### src/rtl/gray_pkg.sv
// gray_pkg: shared Gray-code helpers and width constants.
//   GRAY_W_DEF - default counter width
//   GRAY_W_MAX - widest value the helper functions accept
//   bin2gray   - binary to Gray, width-generic on zero-extended operands
//   gray2bin   - Gray to binary, width-generic on zero-extended operands
package gray_pkg;

    localparam int unsigned GRAY_W_DEF = 4;
    localparam int unsigned GRAY_W_MAX = 32;

    typedef logic [GRAY_W_MAX-1:0] gray_word_t;

    // Zero-extended inputs convert correctly, so callers cast to/from GRAY_W_MAX.
    function automatic gray_word_t bin2gray(input gray_word_t b);
        return b ^ (b >> 1);
    endfunction

    // Prefix XOR from the MSB; zero upper bits leave the low bits unaffected.
    function automatic gray_word_t gray2bin(input gray_word_t g);
        gray_word_t b;
        b[GRAY_W_MAX-1] = g[GRAY_W_MAX-1];
        for (int i = int'(GRAY_W_MAX) - 2; i >= 0; i--) begin
            b[i] = b[i+1] ^ g[i];
        end
        return b;
    endfunction

endpackage

### src/rtl/gray2bin_n.sv
// gray2bin_n: combinational width-generic Gray-to-binary decoder.
//   gray     in  WIDTH  Gray-coded value
//   binary_c out WIDTH  decoded binary value (combinational)
module gray2bin_n
    import gray_pkg::*;
#(
    parameter int unsigned WIDTH = GRAY_W_DEF
) (
    input  logic [WIDTH-1:0] gray,
    output logic [WIDTH-1:0] binary_c
);

    // Each binary bit is the XOR of all Gray bits at or above it.
    for (genvar i = 0; i < WIDTH; i++) begin : g_bit
        assign binary_c[i] = ^gray[WIDTH-1:i];
    end

endmodule

### src/rtl/gray_counter.sv
// gray_counter: up/down counter held in binary, presented as registered Gray and binary.
//   clk       in  1      rising-edge clock
//   rst_n     in  1      asynchronous active-low reset
//   clr       in  1      synchronous clear, highest priority
//   load      in  1      synchronous load of load_gray
//   load_gray in  WIDTH  Gray-coded load value
//   en        in  1      count enable
//   up        in  1      1 = increment, 0 = decrement
//   gray      out WIDTH  registered Gray count
//   binary    out WIDTH  registered binary count
//   term      out 1      one-cycle flag on a wrap or a blocked saturating step
module gray_counter
    import gray_pkg::*;
#(
    parameter int unsigned WIDTH = GRAY_W_DEF,
    parameter bit          WRAP  = 1'b1
) (
    input  logic             clk,
    input  logic             rst_n,
    input  logic             clr,
    input  logic             load,
    input  logic [WIDTH-1:0] load_gray,
    input  logic             en,
    input  logic             up,
    output logic [WIDTH-1:0] gray,
    output logic [WIDTH-1:0] binary,
    output logic             term
);

    localparam logic [WIDTH-1:0] CNT_MAX  = '1;
    localparam logic [WIDTH-1:0] CNT_ZERO = '0;

    if (WIDTH < 2 || WIDTH > GRAY_W_MAX) begin : g_bad_width
        $error("gray_counter: WIDTH out of range");
    end

    logic [WIDTH-1:0] cnt_q;
    logic [WIDTH-1:0] cnt_d;
    logic [WIDTH-1:0] gray_q;
    logic [WIDTH-1:0] load_bin_c;
    logic             term_q;
    logic             term_d;

    // Load path decode.
    gray2bin_n #(.WIDTH(WIDTH)) u_load_dec (
        .gray     (load_gray),
        .binary_c (load_bin_c)
    );

    // Priority mux with end-of-range detect; only counting steps can raise term.
    always_comb begin
        cnt_d  = cnt_q;
        term_d = 1'b0;
        if (clr) begin
            cnt_d = CNT_ZERO;
        end else if (load) begin
            cnt_d = load_bin_c;
        end else if (en) begin
            if (up) begin
                if (cnt_q == CNT_MAX) begin
                    term_d = 1'b1;
                    if (WRAP) cnt_d = CNT_ZERO;
                end else begin
                    cnt_d = cnt_q + WIDTH'(1);
                end
            end else begin
                if (cnt_q == CNT_ZERO) begin
                    term_d = 1'b1;
                    if (WRAP) cnt_d = CNT_MAX;
                end else begin
                    cnt_d = cnt_q - WIDTH'(1);
                end
            end
        end
    end

    // Gray is registered from the next count so it always matches binary.
    always_ff @(posedge clk or negedge rst_n) begin
        if (!rst_n) begin
            cnt_q  <= CNT_ZERO;
            gray_q <= CNT_ZERO;
            term_q <= 1'b0;
        end else begin
            cnt_q  <= cnt_d;
            gray_q <= WIDTH'(bin2gray(GRAY_W_MAX'(cnt_d)));
            term_q <= term_d;
        end
    end

    assign gray   = gray_q;
    assign binary = cnt_q;
    assign term   = term_q;

endmodule

### config.mk
export PLATFORM = ihp-sg13g2
export DESIGN_NAME = gray_counter
export DESIGN_NICKNAME = d
export VERILOG_FILES = /design/src/rtl/gray_pkg.sv /design/src/rtl/gray2bin_n.sv /design/src/rtl/gray_counter.sv
export SDC_FILE = /design/constraint.sdc
export NUM_CORES = 1
export LEC_CHECK = 0
export ABC_AREA = 1
export BUFFER_PORTS_ARGS = -buffer_cell sg13g2_buf_4
export CELL_PAD_IN_SITES_DETAIL_PLACEMENT = 2
export CELL_PAD_IN_SITES_GLOBAL_PLACEMENT = 2
export CORE_AREA = 20 20 83 86
export CTS_CLUSTER_DIAMETER = 100
export CTS_CLUSTER_SIZE = 8
export DETAILED_ROUTE_END_ITERATION = 6
export DIE_AREA = 0 0 103 106
export PLACE_DENSITY_LB_ADDON = 0.1
export SYNTH_ARGS = -nofsm -noshare
export SYNTH_HDL_FRONTEND = slang
export SYNTH_SLANG_ARGS = --single-unit
export TNS_END_PERCENT = 10
### constraint.sdc
create_clock -name clk -period 1.2 [get_ports clk]
set_clock_uncertainty 0.05 [all_clocks]
set_input_delay 0.12 -clock clk [delete_from_list [all_inputs] [get_ports clk]]
set_output_delay 0.12 -clock clk [all_outputs]
set_load 0.005 [all_outputs]
==> run metrics, run 1 <==
CTS tree=done; crit-path max FO=5; max-fanout violation count=0; outcome=finished, final reports clean; Max Cap Viol=0; VDD IR max=2.51 mV; worst skew pair latency=0.15 ns; DRC errors left=0; Slew HR=0.944; Buf/Inv on CP=0; hpwl dp=1720 um; cts hold-fix bufs=0; TNS Setup=0 ns; Seq/Total Area, Yosys=0.461; Min-Delay Path Class=input pin to flop; Initial Util=0.225; WL per Instance=24.4 um; drt via density=5.22; Core Util, Final=0.302; gr usage total=0.0279; CP startpoint kind=flop; vias=428; die height=106 um; fmax=974 MHz; TritonRoute pass-1 iters=4; tap cell count=0; Initial DRC Count=12; Routed Antenna Nets=0; Slew Limit Fails=0; port bufs=18; largest net degree at the start of global routing=9; commonest cells in the synthesized netlist=nand2_1, inv_1, dfrbpq_1, nand3_1, xnor2_1; Sequential Power Share=0.637; final setup margin=0.173 ns; Top FF cell, synth=dfrbpq_1; combinational share of power=0.208; Synth Net Count=71; clk sinks=8; share of the synthesized area in the top cell type=0.461; die area=10900 sq um; Most common cell on crit path=nand2_1; Synth Register Bits=8; synthesized area per cell=14.0 sq um; CP arrival=1.01 ns; routability-driven placement congestion ratio=0.489; critical hold path startpoint=en; Layout fillers=292; # setup viols final=0; kind of critical path=flop to flop; top cell type by total area after synthesis=dfrbpq_1; core area=3770 sq um; Tmin final=1.03 ns; Ports=19; clock transition at the registers of the reported paths=0.05 ns; Worst R2R Start=binary[0]; Slowest Stage Delay on Critical Path=0.22 ns; clock buffer count from CTS=3; Setup WS pre-CTS=0.128 ns; Cell Int Power=523 uW; htree depth=1; maximum root-to-sink buffer count=2; post-synthesis instance total=61; CP Cell Sequence=nor2_2, nand3_1, nand2_1, nand2_1, nand2_1, nand3_1, nand2_1, nand2_1, nand2_1; Mapped Area=851 sq um; RSZ-0062 raised after global routing=no; Layout Area Growth over Synthesis=34.1%; critical path's top delay family=simple AND/OR/NAND/NOR gates; most common cell in the netlist=nand2_1; number of global-route vias before repair=486; Final Net Count=94; dominant cells by area after synthesis=dfrbpq_1, nand2_1, xnor2_1; placed cells=78; beginning of the critical path=binary[0]; antenna violations before repair=0; chip width=103 um; Leak=165 nW; clock power share=0.155; n_diodes=0; yosys warns=1; fin crit share=0.856; Post-Route WL=2000 um; Clk Tree Root Cell=buf_2; Sw Ratio=0.192; total gr overflow=0; Cell Pwr Density=567 nW/um^2; Final Hold Vio Count=0; post-synthesis cell type count=15; Non-Filler Instances=82; switching power=124 uW; layout cell share with drive strength beyond 1=0.317; CP Capture Type=flop; measured slew at the worst slew-check pin=0.140 ns; global-route wire length before repair=3270 um; slowest CP cell=dfrbpq_2; Tot Pwr=647 uW; Worst Path Required=1.18 ns; Rows=16
power by group through the flow:
| stage | registers (mW) | clock network [mW] | logic (mW) |
|---|---|---|---|
| finish | 0.412 | 0.100 | 0.134 |
| global route | 0.414 | 0.117 | 0.154 |
| CTS | 0.412 | 0.105 | 0.139 |
| detailed placement | 0.417 | 0 | 0.138 |
| global placement | 0.416 | 0 | 0.138 |
| floorplan | 0.413 | 0 | 0.0584 |
flip-flops by register name (all words and copies together) (netlist names):
signal	cells
binary	4
gray	3
term	1
routing by layer:
metal,GRT usage,routed length [um],vias to the layer above
Metal5,0,0,-
Metal4,0,0,0
Metal3,0.0405,773,0
Metal2,0.0768,1220,188
Metal1,-,-,240
placed cells by master, fill, tap and decap left out:
cell,instances
buf_4,18
nand2_1,16
inv_1,9
nand3_1,8
dfrbpq_1,7
xnor2_1,6
a21oi_1,4
buf_2,3
nand2b_1,2
nor2_2,1
inv_2,1
nand2_2,1
o21ai_1,1
a21oi_2,1
nor2b_1,1
nand4_1,1
dfrbpq_2,1
buf_1,1
repair_timing:
item                                    4_1_cts  5_1_grt
gates resized for setup                       0        1
endpoints found under the setup margin        0        1
setup buffers                                 0        1
stage by stage:
step / hold slack, ns / instance area, sq um
finish: 0.119 / 1140
global placement: 0.276 / 1100
detailed placement: 0.275 / 1100
global route: 0.126 / 1140
floorplan: 0.161 / 851
CTS: 0.115 / 1130
cell families (layout without fill, tap and decap cells):
kind of cell / count (synthesis) / in the layout / share of synthesized area
AO/OA/AOI/OAI: 6 / 6 / 0.0704
buffers and inverters: 11 / 32 / 0.0746
AND/OR/NAND/NOR: 30 / 30 / 0.292
XOR/XNOR: 6 / 6 / 0.102
flip-flops: 8 / 8 / 0.461
layout make-up:
| type | instances | area, sq um | share of cell area |
|---|---|---|---|
| Sequential cell | 8 | 394 | 0.345 |
| Inverter | 10 | 56.2 | 0.0493 |
| Clock buffer | 3 | 27.2 | 0.0238 |
| Multi-Input combinational cell | 42 | 396 | 0.347 |
| Timing Repair Buffer | 19 | 269 | 0.235 |
worst min-delay path, stage by stage:
cell     delay (ns)
buf_4          0.08
nand4_1        0.05
a21oi_1        0.04
path summary, 6_finish.rpt:
kind	to	slack, ns	cells past startpoint
worst max-delay path	gray[2]	0.17	9
worst min-delay path	term	0.12	3
worst max register to register	gray[2]	0.17	9
worst min register to register	term	0.34	2
max in group asynchronous	gray[0]	0.94	1
min in group asynchronous	binary[2]	0.14	1
Note: power is estimated with default switching activity, not from simulation.
==> run 2, diff against run 1 <==
--- a/config.mk
+++ b/config.mk
@@ -5,8 +5,8 @@
 export SDC_FILE = /design/constraint.sdc
 export NUM_CORES = 1
 export LEC_CHECK = 0
-export ABC_AREA = 1
 export BUFFER_PORTS_ARGS = -buffer_cell sg13g2_buf_4
+export CAP_MARGIN = 5
 export CELL_PAD_IN_SITES_DETAIL_PLACEMENT = 2
 export CELL_PAD_IN_SITES_GLOBAL_PLACEMENT = 2
 export CORE_AREA = 20 20 83 86
==> run 2 against run 1 <==
Worst setup slack got worse by 0.096 ns; critical endpoint is now gray[1]; critical path depth decreased by 4; global-route usage increased by 0.058 points; clock-buffer cell count unchanged; largest power group unchanged.
==> run metrics, run 2 <==
outcome=finished, final reports clean (unchanged); routability-driven placement congestion ratio=0.490 (was 0.489); Initial DRC Count=50 (was 12); tap cell count=0 (unchanged); Ports=19 (unchanged); Slew HR=0.922 (was 0.944); maximum root-to-sink buffer count=2 (unchanged); CTS tree=done (unchanged); WL per Instance=27.1 um (was 24.4 um); core area=3770 sq um (unchanged); Metal3 wire length=1040 um (was 773 um); # setup viols final=0 (unchanged); TritonRoute pass-1 iters=2 (was 4); layout cell share with drive strength beyond 1=0.303 (was 0.317); die area=10900 sq um (unchanged); Slew Limit Fails=0 (unchanged); worst skew pair latency=0.15 ns (about the same); Initial Util=0.265 (was 0.225); fin crit share=0.936 (was 0.856); Post-Route WL=2060 um (was 2000 um); Max Cap Viol=0 (unchanged); Most common cell on crit path=xor2_1 (was nand2_1); vias=454 (was 428); Layout Area Growth over Synthesis=20.5% (was 34.1%); Largest register FFs=4 (unchanged); most frequent cells in the layout=buf_4, dfrbpq_1, o21ai_1 (was buf_4, nand2_1, inv_1); top cell type by total area after synthesis=dfrbpq_1 (unchanged); RSZ-0062 raised after global routing=no (unchanged); yosys warns=1 (unchanged); Top FF cell, synth=dfrbpq_1 (unchanged); total gr overflow=0 (unchanged); chip width=103 um (unchanged); Synth Net Count=67 (was 71); Mapped Area=1000 sq um (was 851 sq um); post-synthesis instance total=57 (was 61); commonest cells in the synthesized netlist=dfrbpq_1, o21ai_1, xnor2_1, xor2_1 (was nand2_1, inv_1, dfrbpq_1, nand3_1, xnor2_1); CP Capture Type=flop (unchanged); Cell Pwr Density=549 nW/um^2 (was 567 nW/um^2); die height=106 um (unchanged); hpwl dp=1660 um (was 1720 um); routed wl Metal4=0 um (unchanged); port bufs=18 (unchanged); cts hold-fix bufs=0 (unchanged); synthesized area per cell=17.6 sq um (was 14.0 sq um); number of global-route vias before repair=531 (was 486); CP Cell Sequence=and3_1, o21ai_1, xor2_1, xor2_1, a21oi_1 (was nor2_2, nand3_1, nand2_1, nand2_1, nand2_1, nand3_1, nand2_1, nand2_1, nand2_1); global-route wire length before repair=3340 um (was 3270 um); Min-Delay Path Class=input pin to flop (unchanged); drt via density=5.97 (was 5.22); Clk Tree Root Cell=buf_2 (unchanged); placed cell areas=1170 sq um (was 1100 sq um); Routed Antenna Nets=0 (unchanged); n_diodes=0 (unchanged); highest routed layer=Metal3 (unchanged); WL Metal2=1020 um (was 1220 um); Final Net Count=88 (was 94); slowest CP cell=dfrbpq_1 (was dfrbpq_2); gr usage total=0.0285 (was 0.0279); Non-Filler Instances=76 (was 82); Leak=161 nW (was 165 nW); DRC errors left=0 (unchanged); Tot Pwr=662 uW (was 647 uW); clock transition at the registers of the reported paths=0.04 ns (was 0.05 ns); Seq/Total Area, Yosys=0.391 (was 0.461); largest net degree at the start of global routing=9 (unchanged); share of the synthesized area in the top cell type=0.391 (was 0.461); CP startpoint kind=flop (unchanged); dominant cells by area after synthesis=dfrbpq_1, xnor2_1, xor2_1 (was dfrbpq_1, nand2_1, xnor2_1); Worst Path Required=1.16 ns (was 1.18 ns); placed cells=72 (was 78); fmax=890 MHz (was 974 MHz); TNS Setup=0 ns (unchanged); CP arrival=1.09 ns (was 1.01 ns); htree depth=1 (unchanged); most common cell in the netlist=dfrbpq_1 (was nand2_1); postcts setup bufs=0 (unchanged); antenna violations before repair=0 (unchanged); VDD IR max=3.83 mV (was 2.51 mV); commonest non-fill, non-tap cell in the layout=buf_4 (unchanged); Synth Register Bits=8 (unchanged); Slowest Stage Delay on Critical Path=0.24 ns (was 0.22 ns); post-synthesis cell type count=22 (was 15); kind of critical path=flop to flop (unchanged); CTS resizes=0 (unchanged); Layout Cell Area excl Fill=1210 sq um (was 1140 sq um); final setup margin=0.0768 ns (was 0.173 ns); crit-path max FO=7 (was 5); Final Hold Vio Count=0 (unchanged); measured slew at the worst slew-check pin=0.194 ns (was 0.140 ns); Setup WS pre-CTS=0.103 ns (was 0.128 ns); Tmin final=1.12 ns (was 1.03 ns); clk sinks=8 (unchanged); max-fanout violation count=0 (unchanged); Worst R2R Setup Slack=0.08 ns (was 0.17 ns); clock buffer count from CTS=3 (unchanged); Rows=16 (unchanged)
==> run 2: cell types whose count changed after synthesis, sizes merged, moves of 2 or more <==
cell | previous run | this run
nand2 | 17 | 3
inv | 10 | 3
nand3 | 8 | 1
o21ai | 1 | 7
xor2 | 0 | 6
buf | 1 | 5
a21oi | 5 | 3
and2 | 0 | 2
and4 | 0 | 2
mux2 | 0 | 2
nand2b | 2 | 0
nand3b | 0 | 2
nor3 | 0 | 2
==> run 2: per-layer routing <==
metal	vias to the layer above	track usage
Metal1	236	-
Metal2	218	0.0694
Metal3	0	0.0477
Metal4	0	0
Metal5	-	0
==> run 2: power by group <==
group	internal [mW]	total [mW]	switching (mW)
clock network	0.0493	0.101	0.0514
registers	0.390	0.404	0.0142
logic	0.0877	0.157	0.0691
total	0.527	0.662	0.135
==> run 2: area by class of cell <==
class | count | area [sq um]
Inverter | 3 | 16.3
Timing Repair Buffer | 21 | 283
Fill cell | 286 | 2570
Clock buffer | 3 | 27.2
Multi-Input combinational cell | 41 | 488
Sequential cell | 8 | 392
==> run 2: final timing paths <==
kind | cells past startpoint | endpoint | from
max | 5 | gray[1] | binary[0]
min | 2 | binary[1] | clr
max reg2reg | 5 | gray[1] | binary[0]
min reg2reg | 2 | term | binary[3]
max in group asynchronous | 1 | gray[2] | rst_n
min in group asynchronous | 1 | gray[1] | rst_n
==> run 2: per-stage QoR <==
step | util | hold WS, ns
after floorplan | - | 0.126
after global placement | 0.311 | 0.218
after detailed placement | 0.311 | 0.218
after CTS | 0.318 | 0.0536
after global routing | 0.320 | 0.0459
final | 0.320 | 0.0617
==> run 2: critical path, delay by kind of cell, from the launching register on <==
kind | cells | cell delay (ns)
AOI/OAI and AO/OA | 2 | 0.20
xor gates and xnor gates | 2 | 0.38
DFF | 1 | 0.24
and+or+nand+nor | 1 | 0.11
==> run 2: cell families after synthesis <==
| logic type | Yosys count | share of synthesized area |
|---|---|---|
| simple gates | 16 | 0.172 |
| xor+xnor | 12 | 0.174 |
| compound gates | 11 | 0.105 |
| flops | 8 | 0.391 |
| buf+inv | 8 | 0.121 |
| mux | 2 | 0.0362 |
